This design was run with modified .lib files in place of the original ASAP7 PDK's. Gate delays, capacitances and power were changed (see the excerpt below), so these are not the results of the original ASAP7. The PDK's .lef, .gds and wire RC files are unchanged.

<file path="src/rtl/dmem_arbiter_pkg.sv">
// Shared definitions for the data-memory arbiter: default geometry and FSM encodings.
package dmem_arbiter_pkg;

  // Defaults match the 128x16 data_memory.
  localparam int DMEM_ADDR_W   = 7;
  localparam int DMEM_DATA_W   = 16;
  localparam int DMEM_MAX_LOCK = 8;

  // Encodings kept identical to the legacy header values.
  typedef enum logic [1:0] {
    ST_IDLE = 2'd0,
    ST_OWN0 = 2'd1,
    ST_OWN1 = 2'd2
  } arb_state_t;

endpackage

</file>
<file path="src/rtl/dmem_arbiter_lock_timer.sv">
// Lock timer: counts consecutive locked-ownership cycles while the other port waits.
module lock_timer
  import dmem_arbiter_pkg::*;
#(
  parameter int MAX_LOCK = DMEM_MAX_LOCK
) (
  input  logic clk,
  input  logic rst,
  input  logic inc,
  input  logic clr,
  output logic expire
);

  localparam int CNT_W = $clog2(MAX_LOCK);

  logic [CNT_W-1:0] cnt;

  // Counter: clear has priority over increment.
  always_ff @(posedge clk or negedge rst) begin
    if (!rst) begin
      cnt <= '0;
    end else if (clr) begin
      cnt <= '0;
    end else if (inc) begin
      cnt <= cnt + CNT_W'(1);
    end
  end

  // Expire on the last permitted locked cycle.
  assign expire = (cnt == CNT_W'(MAX_LOCK - 1));

endmodule

</file>
<file path="src/rtl/dmem_arbiter.sv">
// Data-memory arbiter: shares the single-port data memory between the CPU (port 0)
// and the debug/loader (port 1) with owner-based round-robin, optional lock and lock timeout.
module dmem_arbiter
  import dmem_arbiter_pkg::*;
#(
  parameter int ADDR_W   = DMEM_ADDR_W,
  parameter int DATA_W   = DMEM_DATA_W,
  parameter int MAX_LOCK = DMEM_MAX_LOCK
) (
  input  logic              clk,
  input  logic              rst,
  input  logic              req_0,
  input  logic              we_0,
  input  logic              lock_0,
  input  logic [ADDR_W-1:0] addr_0,
  input  logic [DATA_W-1:0] wdata_0,
  input  logic              req_1,
  input  logic              we_1,
  input  logic              lock_1,
  input  logic [ADDR_W-1:0] addr_1,
  input  logic [DATA_W-1:0] wdata_1,
  output logic              gnt_0,
  output logic              gnt_1,
  output logic              rvalid_0,
  output logic              rvalid_1,
  output logic [DATA_W-1:0] rdata_0,
  output logic [DATA_W-1:0] rdata_1,
  output logic              lock_abort,
  output logic              mem_we,
  output logic              mem_re,
  output logic [ADDR_W-1:0] mem_addr,
  output logic [DATA_W-1:0] mem_wdata,
  input  logic [DATA_W-1:0] mem_rdata
);

  arb_state_t state, state_nxt;
  logic       last, last_nxt;      // last owner; a tie goes to the other port
  logic       lock_inc;
  logic       lock_expire;
  logic       abort_nxt;

  // Next owner: tie-break on last owner, locked hold bounded by the lock timer.
  always_comb begin
    state_nxt = state;
    last_nxt  = last;
    lock_inc  = 1'b0;
    abort_nxt = 1'b0;
    case (state)
      ST_IDLE: begin
        if (req_0 && req_1) begin
          state_nxt = last ? ST_OWN0 : ST_OWN1;
        end else if (req_0) begin
          state_nxt = ST_OWN0;
        end else if (req_1) begin
          state_nxt = ST_OWN1;
        end
      end
      ST_OWN0: begin
        if (req_0 && lock_0 && req_1) begin
          if (lock_expire) begin
            state_nxt = ST_OWN1;
            abort_nxt = 1'b1;
          end else begin
            lock_inc = 1'b1;
          end
        end else if (req_1) begin
          state_nxt = ST_OWN1;
        end else if (!req_0) begin
          state_nxt = ST_IDLE;
        end
        if (state_nxt != ST_OWN0) last_nxt = 1'b0;
      end
      ST_OWN1: begin
        if (req_1 && lock_1 && req_0) begin
          if (lock_expire) begin
            state_nxt = ST_OWN0;
            abort_nxt = 1'b1;
          end else begin
            lock_inc = 1'b1;
          end
        end else if (req_0) begin
          state_nxt = ST_OWN0;
        end else if (!req_1) begin
          state_nxt = ST_IDLE;
        end
        if (state_nxt != ST_OWN1) last_nxt = 1'b1;
      end
      default: state_nxt = ST_IDLE;
    endcase
  end

  // Any cycle that is not a locked hold under contention restarts the count.
  lock_timer #(
    .MAX_LOCK(MAX_LOCK)
  ) u_lock_timer (
    .clk    (clk),
    .rst    (rst),
    .inc    (lock_inc),
    .clr    (!lock_inc),
    .expire (lock_expire)
  );

  // Arbiter state, last owner and the registered timeout pulse.
  always_ff @(posedge clk or negedge rst) begin
    if (!rst) begin
      state      <= ST_IDLE;
      last       <= 1'b1;
      lock_abort <= 1'b0;
    end else begin
      state      <= state_nxt;
      last       <= last_nxt;
      lock_abort <= abort_nxt;
    end
  end

  // Grants follow the registered owner, so they drop as soon as reset clears the state.
  assign gnt_0 = (state == ST_OWN0) && req_0;
  assign gnt_1 = (state == ST_OWN1) && req_1;

  // Memory port driven from the granted requester, idle otherwise.
  always_comb begin
    mem_we    = 1'b0;
    mem_re    = 1'b0;
    mem_addr  = '0;
    mem_wdata = '0;
    if (gnt_0) begin
      mem_we    = we_0;
      mem_re    = !we_0;
      mem_addr  = addr_0;
      mem_wdata = wdata_0;
    end else if (gnt_1) begin
      mem_we    = we_1;
      mem_re    = !we_1;
      mem_addr  = addr_1;
      mem_wdata = wdata_1;
    end
  end

  // Read return: capture data at the end of a read grant, valid for one cycle.
  always_ff @(posedge clk or negedge rst) begin
    if (!rst) begin
      rvalid_0 <= 1'b0;
      rvalid_1 <= 1'b0;
      rdata_0  <= '0;
      rdata_1  <= '0;
    end else begin
      rvalid_0 <= gnt_0 && !we_0;
      rvalid_1 <= gnt_1 && !we_1;
      if (gnt_0 && !we_0) rdata_0 <= mem_rdata;
      if (gnt_1 && !we_1) rdata_1 <= mem_rdata;
    end
  end

endmodule

</file>
<file path="config.mk">
export PLATFORM = asap7
export DESIGN_NAME = dmem_arbiter
export DESIGN_NICKNAME = d
export VERILOG_FILES = /design/src/rtl/dmem_arbiter_pkg.sv /design/src/rtl/dmem_arbiter_lock_timer.sv /design/src/rtl/dmem_arbiter.sv
export SDC_FILE = /design/constraint.sdc
export NUM_CORES = 1
export LEC_CHECK = 0
export ABC_AREA = 1
export CAP_MARGIN = 20
export CORE_ASPECT_RATIO = 0.9
export CORE_MARGIN = 2.5
export CORE_UTILIZATION = 40
export CORNER = TC
export DETAILED_ROUTE_END_ITERATION = 8
export DONT_BUFFER_PORTS = 1
export PLACE_DENSITY = 0.55
export RECOVER_POWER = 100
export SLEW_MARGIN = 30
export SYNTH_ARGS = -nofsm -noshare
export SYNTH_HDL_FRONTEND = slang
export SYNTH_SLANG_ARGS = --single-unit
export TC_NLDM_LIB_FILES = /design/modified/asap7sc7p5t_AO_RVT_TT_nldm_211120.lib /design/modified/asap7sc7p5t_INVBUF_RVT_TT_nldm_220122.lib /design/modified/asap7sc7p5t_OA_RVT_TT_nldm_211120.lib /design/modified/asap7sc7p5t_SIMPLE_RVT_TT_nldm_211120.lib /design/modified/asap7sc7p5t_SEQ_RVT_TT_nldm_220123.lib
</file>
<file path="constraint.sdc">
# times in ps, capacitances in fF
create_clock -name clk -period 324 [get_ports clk]
set_input_delay 32.4 -clock clk [delete_from_list [all_inputs] [get_ports clk]]
set_output_delay 32.4 -clock clk [all_outputs]
set_load 0.5 [all_outputs]
</file>
<file path="asap7_excerpts/config.mk">
# From asap7/config.mk (excerpt)
# A value set with ?= is a default, which the design's own settings replace.
export DONT_USE_CELLS          = *x1p*_ASAP7* *xp*_ASAP7*
export DONT_USE_CELLS          += SDF* ICG*
export MIN_ROUTING_LAYER       ?= M2
export MIN_CLK_ROUTING_LAYER   ?= M4
export MAX_ROUTING_LAYER       ?= M7
</file>
<file path="asap7_excerpts/tech.lef">
# From asap7/lef/asap7_tech_1x_201209.lef (excerpt)
LAYER M1
  TYPE ROUTING ;
  DIRECTION VERTICAL ;
  PITCH 0.036 ;
  WIDTH 0.018 ;
END M1
LAYER M2
  TYPE ROUTING ;
  DIRECTION HORIZONTAL ;
  WIDTH 0.018 ;
  PITCH 0.045 0.036 ;
END M2
LAYER M3
  TYPE ROUTING ;
  DIRECTION VERTICAL ;
  PITCH 0.036 ;
  WIDTH 0.018 ;
END M3
LAYER M4
  TYPE ROUTING ;
  DIRECTION HORIZONTAL ;
  PITCH 0.048 ;
  WIDTH 0.024 ;
END M4
LAYER M5
  TYPE ROUTING ;
  DIRECTION VERTICAL ;
  PITCH 0.048 ;
  WIDTH 0.024 ;
END M5
LAYER M6
  TYPE ROUTING ;
  DIRECTION HORIZONTAL ;
  PITCH 0.064 ;
  WIDTH 0.032 ;
END M6
LAYER M7
  TYPE ROUTING ;
  DIRECTION VERTICAL ;
  PITCH 0.064 ;
  WIDTH 0.032 ;
  TYPE ROUTING ;
  DIRECTION VERTICAL ;
END M7
# From asap7/lef/asap7sc7p5t_28_R_1x_220121a.lef (excerpt)
SITE asap7sc7p5t
  CLASS CORE ;
  SIZE 0.054 BY 0.270 ;
END asap7sc7p5t
</file>
<file path="asap7_excerpts/setRC.tcl">
# From asap7/setRC.tcl (excerpt)
# Resistance in kohm and capacitance in fF, per um of wire. Final timing uses extracted values instead.
set_layer_rc -layer M2 -resistance 4.62311E-02 -capacitance 1.84542E-01
set_layer_rc -layer M3 -resistance 3.63251E-02 -capacitance 1.53955E-01
set_layer_rc -layer M4 -resistance 2.03083E-02 -capacitance 1.89434E-01
set_layer_rc -layer M5 -resistance 1.93005E-02 -capacitance 1.71593E-01
set_layer_rc -layer M6 -resistance 1.18619E-02 -capacitance 1.76146E-01
set_layer_rc -layer M7 -resistance 1.25311E-02 -capacitance 1.47030E-01
set_wire_rc -signal -resistance 3.23151E-02 -capacitance 1.73323E-01
set_wire_rc -clock -resistance 5.13971E-02 -capacitance 1.44549E-01
</file>
<file path="asap7_excerpts/modified/cells.lib">
/* modified .lib: these are not the original PDK's values */
/* Excerpt of the modified library that the flow read. Cells: for some kinds of gate, the type with
   the most instances after synthesis of run 1. It also covers part of the worst setup path after
   layout of run 1. Delay tables are given for some arcs of that path, cut to the rows and columns
   near its slews and loads. Further tables are examples, with their first few index points only.
   All files have the units and conditions of the first. Everything else is left out. */
/* /design/modified/asap7sc7p5t_AO_RVT_TT_nldm_211120.lib (modified) */
library (asap7sc7p5t_AO_RVT_TT_nldm_211120) {
  delay_model : table_lookup;
  capacitive_load_unit (1,ff);
  leakage_power_unit : "1pW";
  time_unit : "1ps";
  voltage_unit : "1V";
  input_threshold_pct_fall : 50;
  input_threshold_pct_rise : 50;
  nom_voltage : 0.7;
  output_threshold_pct_fall : 50;
  output_threshold_pct_rise : 50;
  slew_lower_threshold_pct_fall : 10;
  slew_lower_threshold_pct_rise : 10;
  slew_upper_threshold_pct_fall : 90;
  slew_upper_threshold_pct_rise : 90;
  lu_table_template (delay_template_7x7_x1) {
    variable_1 : input_net_transition;
    variable_2 : total_output_net_capacitance;
  }
  cell (AO22x1_ASAP7_75t_R) {
    area : 0.13122;
    leakage_power () {
      value : 75.6757;
    }
    pin (Y) {
      direction : output;
      function : "(A1 * A2) + (B1 * B2)";
      max_capacitance : 46.08;
      timing () {
        related_pin : "A1";
        timing_sense : positive_unate;
        timing_type : combinational;
        cell_rise (delay_template_7x7_x1) {
          index_1 ("5, 10");
          index_2 ("0.72, 1.44");
          values ( \
            "24.4553, 28.6315", \
            "25.833, 30.0061" \
          );
        }
      }
    }
    pin (A1) {
      direction : input;
      capacitance : 0.335957;
      rise_capacitance : 0.335957;
      fall_capacitance : 0.335462;
    }
    pin (A2) {
      direction : input;
      capacitance : 0.367718;
      rise_capacitance : 0.363833;
      fall_capacitance : 0.367718;
    }
    pin (B1) {
      direction : input;
      capacitance : 0.357239;
      rise_capacitance : 0.357239;
      fall_capacitance : 0.35243;
    }
    pin (B2) {
      direction : input;
      capacitance : 0.381098;
      rise_capacitance : 0.381098;
      fall_capacitance : 0.380915;
    }
  }
}
/* /design/modified/asap7sc7p5t_INVBUF_RVT_TT_nldm_220122.lib (modified) */
library (asap7sc7p5t_INVBUF_RVT_TT_nldm_211120) {
  lu_table_template (delay_template_7x7_x1) {
    variable_1 : input_net_transition;
    variable_2 : total_output_net_capacitance;
  }
  cell (BUFx3_ASAP7_75t_R) {
    area : 0.08748;
    leakage_power () {
      value : 139.152;
    }
    pin (Y) {
      direction : output;
      function : "A";
      max_capacitance : 92.16;
    }
    pin (A) {
      direction : input;
      capacitance : 0.642182;
      rise_capacitance : 0.642182;
      fall_capacitance : 0.642157;
    }
  }
  cell (BUFx6f_ASAP7_75t_R) {
    area : 0.1458;
    pin (Y) {
      direction : output;
      function : "A";
      max_capacitance : 184.32;
      timing () {
        related_pin : "A";
        timing_sense : positive_unate;
        timing_type : combinational;
        cell_fall (delay_template_7x7_x1) {
          index_1 ("5, 10, 20");
          index_2 ("23.04, 46.08, 92.16");
          values ( \
            "22.5745, 32.7086, 52.6973", \
            "24.0358, 34.1671, 54.1691", \
            "26.8222, 36.9387, 56.9021" \
          );
        }
      }
    }
    pin (A) {
      direction : input;
      capacitance : 1.22693;
      rise_capacitance : 1.22572;
      fall_capacitance : 1.22693;
    }
  }
  cell (INVx1_ASAP7_75t_R) {
    area : 0.04374;
    leakage_power () {
      value : 27.6258;
    }
    pin (Y) {
      direction : output;
      function : "!A";
      max_capacitance : 46.08;
    }
    pin (A) {
      direction : input;
      capacitance : 0.750113;
      rise_capacitance : 0.750113;
      fall_capacitance : 0.749773;
    }
  }
  cell (INVx2_ASAP7_75t_R) {
    area : 0.05832;
    pin (Y) {
      direction : output;
      function : "!A";
      max_capacitance : 92.16;
      timing () {
        related_pin : "A";
        timing_sense : negative_unate;
        timing_type : combinational;
        cell_rise (delay_template_7x7_x1) {
          index_1 ("20, 40, 80");
          index_2 ("1.44, 2.88");
          values ( \
            "16.7168, 22.377", \
            "22.452, 30.3261", \
            "30.2376, 41.1363" \
          );
        }
      }
    }
    pin (A) {
      direction : input;
      capacitance : 1.4433;
      rise_capacitance : 1.4433;
      fall_capacitance : 1.44185;
    }
  }
}
/* /design/modified/asap7sc7p5t_OA_RVT_TT_nldm_211120.lib (modified) */
library (asap7sc7p5t_OA_RVT_TT_nldm_211120) {
  lu_table_template (delay_template_7x7_x1) {
    variable_1 : input_net_transition;
    variable_2 : total_output_net_capacitance;
  }
  power_lut_template (power_template_7x7_x1) {
    variable_1 : input_transition_time;
    variable_2 : total_output_net_capacitance;
  }
  cell (OAI21x1_ASAP7_75t_R) {
    area : 0.11664;
    leakage_power () {
      value : 75.6459;
    }
    pin (Y) {
      direction : output;
      function : "(!A1 * !A2) + (!B)";
      max_capacitance : 46.08;
      timing () {
        related_pin : "A1";
        timing_sense : negative_unate;
        timing_type : combinational;
        cell_rise (delay_template_7x7_x1) {
          index_1 ("5, 10, 20");
          index_2 ("0.72, 1.44");
          values ( \
            "11.8813, 15.1586", \
            "13.6259, 16.936", \
            "17.2445, 20.7264" \
          );
        }
      }
      internal_power () {
        related_pin : "B";
        when : "(!A1 * A2)";
        rise_power (power_template_7x7_x1) {
          index_1 ("5, 10, 20");
          index_2 ("0.72, 1.44");
          values ( \
            "0.42502, 0.429585", \
            "0.41264, 0.420908", \
            "0.40726, 0.409676" \
          );
        }
      }
    }
    pin (A1) {
      direction : input;
      capacitance : 1.22364;
      rise_capacitance : 1.22364;
      fall_capacitance : 1.20676;
    }
    pin (A2) {
      direction : input;
      capacitance : 1.04775;
      rise_capacitance : 1.04775;
      fall_capacitance : 1.04766;
    }
    pin (B) {
      direction : input;
      capacitance : 1.37576;
      rise_capacitance : 1.37341;
      fall_capacitance : 1.37576;
    }
  }
}
/* /design/modified/asap7sc7p5t_SIMPLE_RVT_TT_nldm_211120.lib (modified) */
library (asap7sc7p5t_SIMPLE_RVT_TT_nldm_211120) {
  lu_table_template (delay_template_7x7_x1) {
    variable_1 : input_net_transition;
    variable_2 : total_output_net_capacitance;
  }
  power_lut_template (power_template_7x7_x1) {
    variable_1 : input_transition_time;
    variable_2 : total_output_net_capacitance;
  }
  cell (AND3x1_ASAP7_75t_R) {
    area : 0.08748;
    leakage_power () {
      value : 71.5396;
    }
    pin (Y) {
      direction : output;
      function : "(A * B * C)";
      max_capacitance : 46.08;
      timing () {
        related_pin : "A";
        timing_sense : positive_unate;
        timing_type : combinational;
        cell_rise (delay_template_7x7_x1) {
          index_1 ("10, 20, 40");
          index_2 ("0.72, 1.44, 2.88");
          values ( \
            "22.039, 25.6773, 31.7519", \
            "24.7618, 28.2955, 34.4299", \
            "29.3911, 33.0308, 39.243" \
          );
        }
      }
    }
    pin (A) {
      direction : input;
      capacitance : 0.471804;
      rise_capacitance : 0.471282;
      fall_capacitance : 0.471804;
    }
    pin (B) {
      direction : input;
      capacitance : 0.442412;
      rise_capacitance : 0.442412;
      fall_capacitance : 0.432881;
    }
    pin (C) {
      direction : input;
      capacitance : 0.441832;
      rise_capacitance : 0.441832;
      fall_capacitance : 0.431422;
    }
  }
  cell (NAND2x1_ASAP7_75t_R) {
    area : 0.08748;
    leakage_power () {
      value : 62.9525;
    }
    pin (Y) {
      direction : output;
      function : "(!A) + (!B)";
      max_capacitance : 46.08;
      timing () {
        related_pin : "A";
        timing_sense : negative_unate;
        timing_type : combinational;
        cell_rise (delay_template_7x7_x1) {
          index_1 ("20, 40, 80, 160");
          index_2 ("0.72, 1.44");
          values ( \
            "14.8057, 17.6292", \
            "20.0516, 23.8011", \
            "27.4397, 32.7566", \
            "38.0072, 45.2636" \
          );
        }
      }
      internal_power () {
        related_pin : "B";
        rise_power (power_template_7x7_x1) {
          index_1 ("5, 10, 20");
          index_2 ("0.72, 1.44, 2.88");
          values ( \
            "0.242369, 0.25201, 0.259819", \
            "0.232834, 0.240388, 0.249125", \
            "0.223401, 0.229149, 0.237855" \
          );
        }
      }
    }
    pin (A) {
      direction : input;
      capacitance : 0.871361;
      rise_capacitance : 0.871361;
      fall_capacitance : 0.839494;
    }
    pin (B) {
      direction : input;
      capacitance : 0.871491;
      rise_capacitance : 0.870182;
      fall_capacitance : 0.871491;
    }
  }
  cell (NAND2x2_ASAP7_75t_R) {
    area : 0.1458;
    pin (Y) {
      direction : output;
      function : "(!A) + (!B)";
      max_capacitance : 92.16;
      timing () {
        related_pin : "B";
        timing_sense : negative_unate;
        timing_type : combinational;
        cell_fall (delay_template_7x7_x1) {
          index_1 ("20, 40");
          index_2 ("1.44, 2.88");
          values ( \
            "9.7447, 12.4781", \
            "12.2593, 16.0423" \
          );
        }
      }
    }
    pin (A) {
      direction : input;
      capacitance : 1.6914;
      rise_capacitance : 1.6914;
      fall_capacitance : 1.62584;
    }
    pin (B) {
      direction : input;
      capacitance : 1.79478;
      rise_capacitance : 1.79356;
      fall_capacitance : 1.79478;
    }
  }
  cell (NOR2x1_ASAP7_75t_R) {
    area : 0.08748;
    leakage_power () {
      value : 68.9328;
    }
    pin (Y) {
      direction : output;
      function : "(!A * !B)";
      max_capacitance : 46.08;
      timing () {
        related_pin : "A";
        timing_sense : negative_unate;
        timing_type : combinational;
        cell_rise (delay_template_7x7_x1) {
          index_1 ("5, 10");
          index_2 ("0.72, 1.44, 2.88");
          values ( \
            "11.7751, 15.3347, 22.3472", \
            "13.6828, 17.2705, 24.3194" \
          );
        }
      }
    }
    pin (A) {
      direction : input;
      capacitance : 0.831129;
      rise_capacitance : 0.799907;
      fall_capacitance : 0.831129;
    }
    pin (B) {
      direction : input;
      capacitance : 0.844259;
      rise_capacitance : 0.844259;
      fall_capacitance : 0.842209;
    }
  }
  cell (TIEHIx1_ASAP7_75t_R) {
    area : 0.04374;
    leakage_power () {
      value : 0.47349;
    }
    pin (H) {
      direction : output;
      function : "1";
    }
  }
  cell (XOR2x2_ASAP7_75t_R) {
    area : 0.16038;
    leakage_power () {
      value : 210.58;
    }
    pin (Y) {
      direction : output;
      function : "(A * !B) + (!A * B)";
      max_capacitance : 92.16;
      timing () {
        related_pin : "A";
        timing_sense : positive_unate;
        timing_type : combinational;
        when : "!B";
        cell_rise (delay_template_7x7_x1) {
          index_1 ("5, 10, 20");
          index_2 ("1.44, 2.88, 5.76");
          values ( \
            "29.1166, 34.0547, 42.5177", \
            "30.6414, 35.5761, 44.0389", \
            "33.4686, 38.3803, 46.8137" \
          );
        }
      }
    }
    pin (A) {
      direction : input;
      capacitance : 0.90242;
      rise_capacitance : 0.822364;
      fall_capacitance : 0.90242;
    }
    pin (B) {
      direction : input;
      capacitance : 0.95259;
      rise_capacitance : 0.95259;
      fall_capacitance : 0.94505;
    }
  }
}
/* /design/modified/asap7sc7p5t_SEQ_RVT_TT_nldm_220123.lib (modified) */
library (asap7sc7p5t_SEQ_RVT_TT_nldm_220123) {
  lu_table_template (delay_template_7x7) {
    variable_1 : input_net_transition;
    variable_2 : total_output_net_capacitance;
  }
  power_lut_template (passive_power_template_7x1) {
    variable_1 : input_transition_time;
  }
  cell (DFFASRHQNx1_ASAP7_75t_R) {
    area : 0.37908;
    leakage_power () {
      value : 201.988;
    }
    pin (QN) {
      direction : output;
      function : "IQN";
      max_capacitance : 46.08;
      timing () {
        related_pin : "CLK";
        timing_sense : non_unate;
        timing_type : rising_edge;
        cell_fall (delay_template_7x7) {
          index_1 ("20, 40, 80");
          index_2 ("2.88, 5.76");
          values ( \
            "85.3213, 101.17", \
            "92.0092, 107.863", \
            "101.71, 117.568" \
          );
        }
      }
    }
    pin (CLK) {
      direction : input;
      capacitance : 0.435125;
      rise_capacitance : 0.435125;
      fall_capacitance : 0.43343;
      internal_power () {
        when : "(!D * !RESETN * !SETN * !QN)";
        rise_power (passive_power_template_7x1) {
          index_1 ("5, 10, 20");
          values ( \
            "0.421882, 0.417291, 0.40958" \
          );
        }
      }
    }
    pin (D) {
      direction : input;
      capacitance : 0.527978;
      rise_capacitance : 0.527978;
      fall_capacitance : 0.52523;
    }
    pin (RESETN) {
      direction : input;
      capacitance : 0.695403;
      rise_capacitance : 0.695403;
      fall_capacitance : 0.693085;
    }
    pin (SETN) {
      direction : input;
      capacitance : 1.01468;
      rise_capacitance : 1.01261;
      fall_capacitance : 1.01468;
    }
    ff (IQN,IQNN) {
      clear : "!SETN";
      clocked_on : "CLK";
      next_state : "!D";
      preset : "!RESETN";
    }
  }
}
</file>
The following results are with the modified .lib, not the original.
* Word-level counts from Yosys, hierarchy flattened *
Index checks and enable logic that the tools add are counted.
W data, S select, Z words.

storage, ports and cells
  bits in registers = 41
  input bits = 70
  logic and storage cells = 66

operators by class
  add/subtract/negate cells = 1
  equality and inequality tests = 8
  mux-type cells = 35
  reductions and logical operators = 14

operators with widths
  operator               number
  $mux W16               2
  $mux W2                14
  $mux W7                2
  $mux W1                12
  $logic_and A1 B1 Y1    9
  $ne A2 B2 Y1 const B   3
  $pmux W1 S2            3
  $pmux W2 S3            1
  $ne A4 B4 Y1 const B   1
  $add A3 B1 Y3 const B  1
  $eq A3 B3 Y1 const B   1
  $mux W3                1
  $reduce_and A3 Y1      1
  $eq A2 B1 Y1 const B   1
  $eq A2 B2 Y1 const B   1
  $logic_not A1 Y1       2
  $logic_not A2 Y1       1
  $ne A2 B1 Y1 const B   1
  $reduce_bool A2 Y1     1

* Depth between registers and ports, before layout *
Gate-level depths: netlist of run 1.

  depth after elaboration = 7
  gate-level depth with buffers = 7
  mapped depth without buffers = 6

* Cells and area by module *
From an unflattened synthesis of run 1, not the netlist that was laid out.

unflattened totals
  cell total of the unflattened synthesis = 273
  area, all modules = 35.736 µm²

by module, submodules not included
  module        times used  cells an instance  area each (µm²)  sequential area each (µm²)
  dmem_arbiter  1           252                32.805           14.405
  lock_timer    1           21                 2.931            1.137

* Worst setup path before layout of run 1 *
Ideal clock, no wire load.

  path kind = reg2reg
  start = reg state[1]
  end = reg rdata_1[10]
  setup time = 33.4 ps
  arrival = 216.7 ps
  required time = 290.6 ps
  slack = 73.9 ps
  stages on the path, launching flop included = 7
  path buffers = 2
  clock period less this slack = 250.1 ps
  cells stage by stage = DFFASRHQNx1 INVx2 AND3x1 BUFx3 NAND2x2 BUFx3 OAI21x1

between the ends
  cells in the longest elaborated chain, start to end = 3

ends and longest elaborated chain
  element                 line                 text
  from (decl)             dmem_arbiter.sv:36   arb_state_t state, state_nxt;
  from (signal assigned)  dmem_arbiter.sv:110  state <= state_nxt;
  $eq A2 B2 Y1            dmem_arbiter.sv:118  assign gnt_1 = (state == ST_OWN1) && req_1;
  $logic_and A1 B1 Y1     dmem_arbiter.sv:118
  $logic_and A1 B1 Y1     dmem_arbiter.sv:150  if (gnt_1 && !we_1) rdata_1 <= mem_rdata;
  to (signal assigned)    dmem_arbiter.sv:150
  to (decl)               dmem_arbiter.sv:27   output logic [DATA_W-1:0] rdata_1,

Every way passes these cells.
A chain may end at the register's enable or synchronous reset.

* Worst setup path in the final report of run 1 *
  start = reg state[0]
  end = out mem_re

between the ends
  cells in the longest elaborated chain, start to end = 4
  elaborated cells on any way between the ends = 6

ends and longest elaborated chain
  element              line                 text
  $eq A2 B2 Y1         dmem_arbiter.sv:118
  $logic_and A1 B1 Y1  dmem_arbiter.sv:118
  $mux W1              dmem_arbiter.sv:131  end else if (gnt_1) begin
  $mux W1 *            dmem_arbiter.sv:126  if (gnt_0) begin
  to (decl)            dmem_arbiter.sv:30   output logic mem_re,

Mark *: on every way between the ends. The rest lies on a longest branch, timed or not.

* The excerpt's cells in the synthesized netlist of run 1 *
instances and area
  library cell                  number  total area (µm²)
  INVx1                         60      2.624
  DFFASRHQNx1                   41      15.542
  NAND2x1                       36      3.149
  OAI21x1                       33      3.849
  AO22x1                        24      3.149
  NAND2x2                       16      2.333
  AND3x1                        11      0.962
  BUFx3                         4       0.350
  BUFx6f                        3       0.437
  NOR2x1                        3       0.262
  INVx2                         2       0.117
  XOR2x2                        1       0.160
  TIEHIx1                       1       0.044
  types not in the excerpt (5)  12      1.429
  total                         247     34.409

* Worst setup path after layout of run 1, arc by arc *
With extracted wires. A load is pins plus wire; the timer also models wire resistance, so a delay can differ from the table's value at that load.

start of the path
  path kind = reg2out
  launch clock arrival = 40.4 ps

arcs
  library cell  pins     edge in and out  input wire delay (ps)  slew at the input (ps)  fanout  load (fF)  cell delay (ps)  arrival at the output (ps)
  DFFASRHQNx1   CLK->QN  rise->fall       0.0                    27.2                    5       4.41       96.0             136.4
  INVx2         A->Y     fall->rise       0.4                    59.3                    3       1.96       29.5             166.3
  AND3x1        A->Y     rise->rise       0.1                    34.4                    2       2.52       36.3             202.7
  NAND2x2       B->Y     rise->fall       0.2                    27.8                    1       1.29       10.4             213.2
  BUFx6f        A->Y     fall->fall       0.1                    11.5                    34      38.03      24.6             237.9
  NAND2x1       A->Y     fall->rise       13.7                   59.0                    1       0.78       23.9             275.5

at the end point
  arrival = 275.6 ps
  required time = 291.6 ps
  slack = 16.0 ps

The following results are with the modified .lib, not the original.
==> results of run 1 <==
[critical path, delay by kind of cell, from the launching register on]
| family | cells | cell delay (ps) |
|---|---|---|
| buf+inv | 2 | 54 |
| flops | 1 | 96 |
| simple gates | 3 | 71 |
[flip-flops by register name, summed over array words and instances, names as in the netlist]
name              count
rdata_0              16
rvalid_1              1
state                 2
rdata_1              16
rvalid_0              1
u_lock_timer.cnt      3
last                  1
lock_abort            1
[timing repair]
item                                    CTS  global route
hold buffers                             19             0
hold endpoints to repair                 74             0
endpoints found under the setup margin    0             0
[metal layers]
layer	vias up	global-route usage, %	part of all wire (%)
M7	-	0	0
M6	0	0	0
M5	0	3.86	14
M1	840	-	-
M3	184	9.29	44
M4	109	4.19	15
M2	1138	8.40	27
[worst max-delay path by stage]
stage / to / slack (ps) / cells past startpoint
5_1_grt: mem_re / 3 / 5
6_report: mem_re / 16 / 5
2_1_floorplan: rdata_1[10] / 74 / 6
4_1_cts: mem_addr[0] / 20 / 4
3_3_place_gp: rvalid_1 / 71 / 5
3_5_place_dp: rdata_1[5] / 70 / 5
[logic make-up after synthesis]
logic type / count (synthesis) / share of synthesized area (%)
other: 1 / 0.127
buffers and inverters: 74 / 11.9
flip-flops: 41 / 45.2
AO/OA/AOI/OAI: 61 / 21.7
AND/OR/NAND/NOR: 69 / 20.7
XOR/XNOR: 1 / 0.466
[power breakdown]
group          internal [mW]  switching [mW]
clock network         0.0392          0.0477
registers              0.352          0.0261
logic                  0.139           0.164
[layout make-up]
cell class                      count  area [µm²]  share of cell area (%)
Clock buffer                        6       0.539                    1.38
Clock inverter                      2       0.131                   0.335
Multi-Input combinational cell    131        14.7                    37.6
Tap cell                           62        1.81                    4.62
Tie cell                           41        1.79                    4.58
Inverter                           62        2.74                    7.00
Sequential cell                    41        15.5                    39.7
Timing Repair Buffer               24        1.87                    4.77
[synth_stat cells, drive strengths merged]
cell | number | area [µm²]
NAND2 | 52 | 5.48
NAND3 | 2 | 0.321
AND2 | 1 | 0.0875
AO22 | 24 | 3.15
TIEHI | 1 | 0.0437
NOR2 | 3 | 0.262
XOR2 | 1 | 0.160
AOI21 | 4 | 0.467
DFFASRHQN | 41 | 15.5
BUF | 12 | 1.34
OAI21 | 33 | 3.85
INV | 62 | 2.74
AND3 | 11 | 0.962
[per-stage QoR]
| stage | hold WS [ps] | utilization [%] | cells |
|---|---|---|---|
| CTS | 0.412 | 48.2 | 369 |
| global placement | 8.38 | 45.6 | 342 |
| finish | 3.08 | 48.1 | 369 |
| detailed placement | 8.45 | 45.6 | 342 |
| floorplan | 0.932 | - | 287 |
| global route | 0.529 | 48.1 | 369 |
==> run summary, run 1 <==
After filler insertion, the fill cell instance count of the layout stands at 446. The initial utilization of the core area, before any placement, comes to 42.3%. The M2 routed wirelength after detailed routing is 242 µm.

The transition time at the pin with the least slew margin came out at 151 ps. Setup repair after global routing left no endpoint under its margin. The count of max-cap constraint violations came out at 0. The instance count of the mapped netlist came out at 247. The final layout net count came out at 376. The half-perimeter wire length after detailed placement is 741 µm.

The maximum operating frequency came out at 3250 MHz. The count of unique library cells instantiated by Yosys came out at 18. The worst setup path is captured at an output port. For this run, the detailed router's first-pass iteration total came to 4. The number of max-slew violations in the final report is 0.

The count of clock tree sinks came out at 41. Measured along the x axis, the die boundary spans 14.8 µm. The final number of hold-violating endpoints is 0. After clock tree synthesis, the clock-pin slew on the worst setup and hold paths is 30 ps. Setup slack closes at 16.0 ps. 132 I/O pins were placed. The number of design rule violations left after detail routing came out at 0. The number of global-route vias before repair came out at 2214. The mean number of vias per cell came out at 6.15.

The total chip power is 0.768 mW. Summing all placed instances gives a cell area of 37.1 µm². The overflow left after global routing came out at 0. Measured in cells, the most critical reg-to-reg path has a length of 5. The global routing usage summed across all routing layers came out at 5.16%.

The count of input and output buffers came out at 0. The portion of the post-synthesis area used by sequential elements came out at 45.2%. The H-tree generated during clock tree synthesis spans 2 levels. The die covers 204 µm². The first-pass GRT wire length is 1290 µm. The clock period minus final worst setup slack is 308 ps.

The worst slack at placement came out at 70.1 ps. The finished cells cover 39.2 µm². The signal arrival time at the worst endpoint is 276 ps. The setup TNS is 0 ps.

The path class of the tightest hold or removal check is input pin to async pin. The largest incremental delay on the critical path came out at 96 ps. Entering global routing, the biggest net connects 42 pins. The number of gates resized after CTS came out at 0. The most critical setup path has its startpoint at state[0]. The worst-case register-to-register setup slack is 57 ps. The post-detailed-routing wire length is 884 µm. The layout overhead on the synthesized area came out at 13.8%. In the final layout, the share of cells above drive strength 1 is 16.9%. The summed instance area of the synthesized netlist came out at 34.4 µm². Leaving out fill and tap cells, the most frequent cell in the layout is INVx1_ASAP7_75t_R. 0 antenna diodes ended up in the layout. The antenna violation net count after detailed routing came out at 0.

The count of state elements after synthesis is 41. The peak ir drop on the vdd network came out at 0.00414 V. The setup fix buffers added after clock tree synthesis came out at 0. The number of DRC markers in iteration 0 is 34. On the critical path, the stage with the largest delay is an instance of DFFASRHQNx1_ASAP7_75t_R. The worst setup path category is flop to output port. The final clock period utilization by the worst path came out at 95.1%.

The largest fanout on the critical path came out at 34. In this run the clock root is driven by a BUFx2_ASAP7_75t_R. Data on the critical path is required at its endpoint by 292 ps. The clock latency on the worst-skew pair is 40 ps.

The TritonCTS buffer count is 5. The nature of the critical path startpoint is a flop. After detailed routing, the M4 layer carries 132 µm of wire. In this run the standard cell core region covers 81.4 µm². The count of final setup violators is 0. The critical register-to-register path startpoint is state[1]. The maximum clock path buffer count is 2. The congestion estimate from routability-driven global placement came to 0.512. The y dimension of the die is 13.8 µm. The sum of M3 wire segment lengths after detailed routing is 387 µm. Walking the worst path, the cells encountered are INVx2, AND3x1, NAND2x2, BUFx6f, NAND2x1. The routed wire length per instance is 2.40 µm. The total power per unit cell area came out at 19600 nW/µm². The mean instance size in the synthesized netlist came out at 0.139 µm².

The max-slew headroom at the worst pin came out at 52.8%. The worst register-to-register path ends at rdata_1[13]. The detailed router placed 2271 vias in this run. The CTS tree is built. The standby leakage power came out at 14.8 nW.

The top cell types in the final layout, fill and taps aside, are INVx1_ASAP7_75t_R, DFFASRHQNx1_ASAP7_75t_R, TIEHIx1_ASAP7_75t_R, NAND2x1_ASAP7_75t_R, OAI21x1_ASAP7_75t_R. The worst clock skew is 2.82 ps. The number of synthesis warnings is 1. The number of core rows came out at 31. The flow ran to the end, and the final reports show no timing, DRC or antenna violations.
Power figures use the tool's default switching activity.
==> run 2: changes to the inputs <==
--- a/config.mk
+++ b/config.mk
@@ -9,11 +9,11 @@
 export CAP_MARGIN = 20
 export CORE_ASPECT_RATIO = 0.9
 export CORE_MARGIN = 2.5
-export CORE_UTILIZATION = 40
+export CORE_UTILIZATION = 43
 export CORNER = TC
 export DETAILED_ROUTE_END_ITERATION = 8
 export DONT_BUFFER_PORTS = 1
-export PLACE_DENSITY = 0.55
+export PLACE_DENSITY = 0.58
 export RECOVER_POWER = 100
 export SLEW_MARGIN = 30
 export SYNTH_ARGS = -nofsm -noshare
The following results are with the modified .lib, not the original.
==> run summary, run 2 (same netlist as run 1, synthesis figures left out) <==
The global routing usage summed across all routing layers is 5.15%. The mean number of vias per cell is 6.19. The antenna violation net count after detailed routing is 0.

The max-slew headroom at the worst pin came out at 55.5%. Setup repair after global routing left no endpoint under its margin. The number of gates resized after CTS is 0.

The clock latency on the worst-skew pair came out at 40 ps. Global routing consumed, on the M4 layer, 4.01% of the routing resources. The final number of hold-violating endpoints was 0. The data required time at the worst endpoint came out at 292 ps. For this run, global-route usage on M2 was measured as 8.61%.

TritonCTS built the clock tree. The critical path goes through INVx2, AND3x1, BUFx2, AO22x1. Buffers placed on the I/O ports in this run total 0. Leaving out fill and tap cells, the most frequent cell in the layout is INVx1_ASAP7_75t_R.

The die area is 195 µm². The number of design rule violations left after detail routing is 0. The tightest min-delay check is of the input pin to flop type.

The count of fill cells added during filler insertion is 448. The number of optimization iterations in the first detailed-route pass came out at 4. The routing usage on M3 is 8.90%.

The congestion estimate from routability-driven global placement came to 0.507. The diode insertion count for antenna repair came out at 0. The layout overhead on the synthesized area came out at 13.1%. In this run the clock root is driven by a BUFx2_ASAP7_75t_R. Dividing the detail-routed wire length by the instance count gives 2.36 µm. The maximum operating frequency came out at 3250 MHz. The number of buffers and inverters on the critical path is 2. The width of the die is 14.4 µm. Leaving out fill and tap cells, the most frequent cells in the layout are INVx1_ASAP7_75t_R, DFFASRHQNx1_ASAP7_75t_R, TIEHIx1_ASAP7_75t_R, NAND2x1_ASAP7_75t_R, OAI21x1_ASAP7_75t_R. The maximum number of pins on one net before global-route repair came out at 42.

The worst setup path category is flop to output port. Along the worst path, the maximum fanout reaches 25. The first-pass GRT wire length is 1240 µm. The flow ran to the end, and the final reports show no timing, DRC or antenna violations. After global routing, the most crowded layer is M3.

The half-perimeter wire length after detailed placement is 722 µm. The largest registers in the layout are rdata_0: 16 flops, rdata_1: 16 flops, u_lock_timer.cnt: 3 flops. The standby leakage power came out at 14.8 nW. VDD sags by at most 0.00511 V. The y dimension of the die came out at 13.5 µm.

The largest incremental delay on the critical path came out at 96 ps. The final clock period utilization by the worst path came out at 94.9%. For this run, the post-layout net count is 371. On the critical path, the stage with the largest delay is an instance of DFFASRHQNx1_ASAP7_75t_R.

The overflow left after global routing came out at 0. The number of DRC markers in iteration 0 came out at 70. At the worst endpoint, the arrival time is 275 ps. The number of top-level pins is 132. The count of max-cap constraint violations came out at 0. The number of global-route vias before repair is 2152. The worst clock skew is 3.31 ps. The total number of H-tree levels is 2.

The maximum clock path buffer count is 2. The post-detailed-routing wire length is 855 µm. At the end of the flow the core is filled with cells to 51.4%. Clock tree synthesis found a total of 41 sinks. The transition time at the pin with the least slew margin came out at 142 ps. The TritonCTS buffer count is 5. The clock-pin slew on the worst setup and hold paths is 27 ps. Subtracting the final worst setup slack from the clock period gives 307 ps.

On the critical path the largest part of the delay comes from flip-flops. STA classifies the critical path startpoint as a flop. The number of core rows is 30. Once the floorplan was initialized, standard cells occupied 45.5% of the core. The hold slack is 1.93 ps. Power spread over the standard cell area amounts to 20200 nW/µm². The count of final setup violators is 0. The number of max-slew violations in the final report is 0. The kind of end point of the critical path is an output port.

The via total after detailed routing is 2241. The setup TNS is 0 ps. The fraction of layout instances using a drive strength above 1 is 15.2%. The total area inside the core boundary comes to 75.7 µm².
run 2: cell types whose count changed in the layout (fill, tap and decap cells not counted), sizes merged:
cell  previous run  this run
INV             64        62
BUF             30        27
run 2: path summary, 6_finish.rpt:
| check | from | to | slack [ps] | cells after the start |
|---|---|---|---|---|
| setup / recovery | state[1] | mem_addr[3] | 17 | 4 |
| hold / removal | mem_rdata[0] | rdata_0[0] | 2 | 2 |
| setup reg to reg | state[1] | rdata_1[8] | 61 | 5 |
| hold reg to reg | u_lock_timer.cnt[2] | u_lock_timer.cnt[2] | 81 | 2 |
| max in group asynchronous | rst | last | 232 | 2 |
| min in group asynchronous | rst | rdata_0[4] | 6 | 2 |
run 2: final cells by class:
| cell class | count | area, µm² | share of cell area [%] |
|---|---|---|---|
| sequential | 41 | 15.5 | 39.9 |
| timing repair buffer | 19 | 1.53 | 3.93 |
| tap | 60 | 1.75 | 4.49 |
| clock buffer | 8 | 0.846 | 2.17 |
| multi-input combinational | 131 | 14.7 | 37.9 |
| inverter | 62 | 2.73 | 7.00 |
| tie | 41 | 1.79 | 4.61 |
run 2: metrics by stage:
stage	cell area (µm²)	setup slack [ps]	instances	power, mW
5_1_grt	38.9	0.867	362	0.819
3_3_place_gp	37.0	71.7	339	0.685
3_5_place_dp	37.0	70.1	339	0.688
2_1_floorplan	36.2	73.9	287	0.663
6_report	38.9	16.6	362	0.787
4_1_cts	38.8	18.5	360	0.798
run 2: power breakdown:
| part | total [mW] | switching, mW | leakage, nW | internal [mW] |
|---|---|---|---|---|
| clock network | 0.107 | 0.0447 | 0.696 | 0.0625 |
| registers | 0.376 | 0.0240 | 4.73 | 0.352 |
| logic | 0.304 | 0.165 | 9.37 | 0.139 |
| total | 0.787 | 0.234 | 14.8 | 0.554 |
run 2: layer usage:
layer	wire length, µm	vias to the layer above
M1	-	830
M2	253	1137
M3	354	181
M4	122	93
M5	126	0
M6	0	0
M7	0	-
run 2: timing repair:
item / in CTS / in global routing
hold buffers: 13 / 1
setup buffers: 0 / 1
setup endpoints to repair: 0 / 1
hold endpoints to repair: 61 / 2
==> run 3: changes to the inputs <==
--- a/config.mk
+++ b/config.mk
@@ -7,13 +7,16 @@
 export LEC_CHECK = 0
 export ABC_AREA = 1
 export CAP_MARGIN = 20
+export CELL_PAD_IN_SITES_DETAIL_PLACEMENT = 1
+export CELL_PAD_IN_SITES_GLOBAL_PLACEMENT = 1
 export CORE_ASPECT_RATIO = 0.9
 export CORE_MARGIN = 2.5
 export CORE_UTILIZATION = 43
 export CORNER = TC
 export DETAILED_ROUTE_END_ITERATION = 8
 export DONT_BUFFER_PORTS = 1
-export PLACE_DENSITY = 0.58
+export MAX_ROUTING_LAYER = M5
+export PLACE_DENSITY = 0.73
 export RECOVER_POWER = 100
 export SLEW_MARGIN = 30
 export SYNTH_ARGS = -nofsm -noshare
The following results are with the modified .lib, not the original.
==> run summary, run 3 (same netlist as run 1, synthesis figures left out) <==
The die area came out at 195 µm². The most frequent standard cell in the layout excluding fill and tap cells is INVx1_ASAP7_75t_R. The peak ir drop on the vdd network is 0.00488 V. After detailed routing, the M4 layer carries 120 µm of wire. The y dimension of the die came out at 13.5 µm. At the end of routability-driven placement, the weighted congestion stood at 0.541. The signal arrival time at the worst endpoint came out at 275 ps. The area taken by flip-flops and latches is 15.5 µm². The maximum number of pins on one net before global-route repair is 42. The kind of end point of the critical path is an output port.

Global routing used 3.61% of the available M4 tracks. The layout has 541 filler cells. Summing all multi-input logic gate instances after layout gives 14.6 µm². The total chip power came out at 0.800 mW.

In the layout the commonest cells are INVx1_ASAP7_75t_R, DFFASRHQNx1_ASAP7_75t_R, TIEHIx1_ASAP7_75t_R, NAND2x1_ASAP7_75t_R, OAI21x1_ASAP7_75t_R. The worst path needs 307 ps of the cycle, external delays included. The number of max-slew violations in the final report is 0. The number of DRC markers in iteration 0 came out at 41. The final clock period utilization by the worst path is 94.8%. The clock-pin slew on the worst setup and hold paths came out at 34 ps. The sum of M3 wire segment lengths after detailed routing is 404 µm. The first global-routing pass estimated 1340 µm of wire. The final layout net count is 379. The number of gates resized after CTS was 0. The setup TNS came out at 0 ps. In the global route stage, M2 resource usage came out at 8.94%. The post-place instance area is 37.1 µm². Setup repair after global routing left no endpoint under its margin. Setup violations remaining at the end of the flow were counted as 0. The maximum clock path buffer count is 2. The count of max-cap constraint violations came out at 0.

In this run the remaining antenna-violating nets after routing total 0. Detailed placement finished with a half-perimeter wire length of 750 µm. The core region is 75.7 µm². At the pin with the least slew margin, the transition time is 144 ps. The diode insertion count for antenna repair is 0. The final design utilization came out at 52.1%. The overflow left after global routing is 0. The finished cells cover 39.4 µm².

The worst setup path is launched from a flop. The number of optimization iterations in the first detailed-route pass came out at 3. The total number of H-tree levels is 2.

The cell sitting at the root of the clock tree is a BUFx2_ASAP7_75t_R. The count of input and output buffers is 0. The worst clock skew is 3.98 ps. In the final layout, the registers with the most flip-flops are rdata_0: 16 flops, rdata_1: 16 flops, u_lock_timer.cnt: 3 flops. The mean number of vias per cell is 6.22. After floorplanning, the core was divided into 30 placement rows. The layout overhead on the synthesized area is 14.6%.

The path class of the tightest hold or removal check is input pin to async pin. The initial core utilization came out at 45.5%. The M2 routed wirelength after detailed routing came out at 250 µm. The TritonCTS buffer count is 5. The worst setup path is of the flop to output port kind. The largest fanout on the critical path came out at 34.

For this design the top-level I/O count stands at 132. Across all layers, the routed design uses 2301 vias. The run finished with clean final reports. Wires add up to 905 µm. The number of global-route vias before repair is 2330.

The final number of hold-violating endpoints came out at 0. The standby leakage power is 15.1 nW. The max-slew headroom at the worst pin is 55.0%. The width of the die is 14.4 µm.

After detailed routing, the average wire length per cell comes to 2.45 µm. The number of design rule violations left after detail routing is 0. TritonCTS built the clock tree.

The fraction of layout instances using a drive strength above 1 is 16.8%. The global routing stage identified its most utilized layer as M3. The clock reaches the later pin of the worst-skew pair after 42 ps. In the global route stage, M3 resource usage came out at 10.4%.

The total power per unit cell area came out at 20300 nW/µm². The data required time at the worst endpoint came out at 292 ps. The global routing usage summed across all routing layers is 7.14%.

Derived from the worst setup path, the maximum achievable clock frequency is 3250 MHz. The tightest hold path in the finished design has a slack of 2.84 ps. The count of clock tree sinks is 41.
run 3: cell types whose count changed in the layout (fill, tap and decap cells not counted):
cell	previous run	this run
BUFx6f_ASAP7_75t_R	2	1
BUFx24_ASAP7_75t_R	0	1
INVx2_ASAP7_75t_R	1	2
INVx3_ASAP7_75t_R	0	1
BUFx3_ASAP7_75t_R	0	2
NAND2x1_ASAP7_75t_R	36	38
NAND2x2_ASAP7_75t_R	16	14
BUFx10_ASAP7_75t_R	2	0
BUFx2_ASAP7_75t_R	23	29
run 3: worst max-delay path, stage by stage, from the launching register on:
cell and delay [ps]:
DFFASRHQNx1_ASAP7_75t_R 97, INVx2_ASAP7_75t_R 30, AND3x1_ASAP7_75t_R 37, NAND2x2_ASAP7_75t_R 11
BUFx6f_ASAP7_75t_R 29, NAND2x1_ASAP7_75t_R 21
run 3: layout make-up:
| class | instances | area share [%] |
|---|---|---|
| flip-flops and latches | 41 | 39.4 |
| multi-input cells | 131 | 37.1 |
| inverters | 62 | 6.91 |
| repair buffers | 27 | 5.25 |
| tie cells | 41 | 4.55 |
| well taps | 60 | 4.44 |
| clock buffers | 6 | 2.03 |
| clock inverters | 2 | 0.333 |
run 3: worst paths after layout:
path / start / endpoint / slack (ps) / cells past startpoint
worst max-delay path: state[0] / mem_re / 17 / 5
worst min-delay path: rst / rdata_0[4] / 3 / 2
worst max register to register: state[0] / rdata_0[10] / 69 / 6
worst min register to register: u_lock_timer.cnt[2] / u_lock_timer.cnt[2] / 80 / 2
max in group asynchronous: rst / last / 232 / 2
min in group clk: req_1 / rdata_1[12] / 4 / 3
run 3: metal layers:
layer / share of wire, % / vias up
M3: 45 / 182
M4: 13 / 107
M1: - / 846
M7: 0 / -
M2: 28 / 1166
M6: 0 / 0
M5: 14 / 0
run 3: power breakdown:
group	switching [mW]	leakage [nW]	internal, mW
Sequential	0.0235	4.73	0.351
Clock	0.0512	0.788	0.0677
Combinational	0.167	9.61	0.139
Total	0.241	15.1	0.558
run 3: per-stage QoR:
step,setup slack [ps],instances
finish,16.7,370
global route,0.808,370
CTS,5.56,368
detailed placement,60.6,340
global placement,65.1,340
floorplan,73.9,287
run 3: what timing repair did:
item	4_1_cts	5_1_grt
setup buffers	0	1
endpoints found under the setup margin	0	1
hold buffers	20	1
hold endpoints to repair	76	1
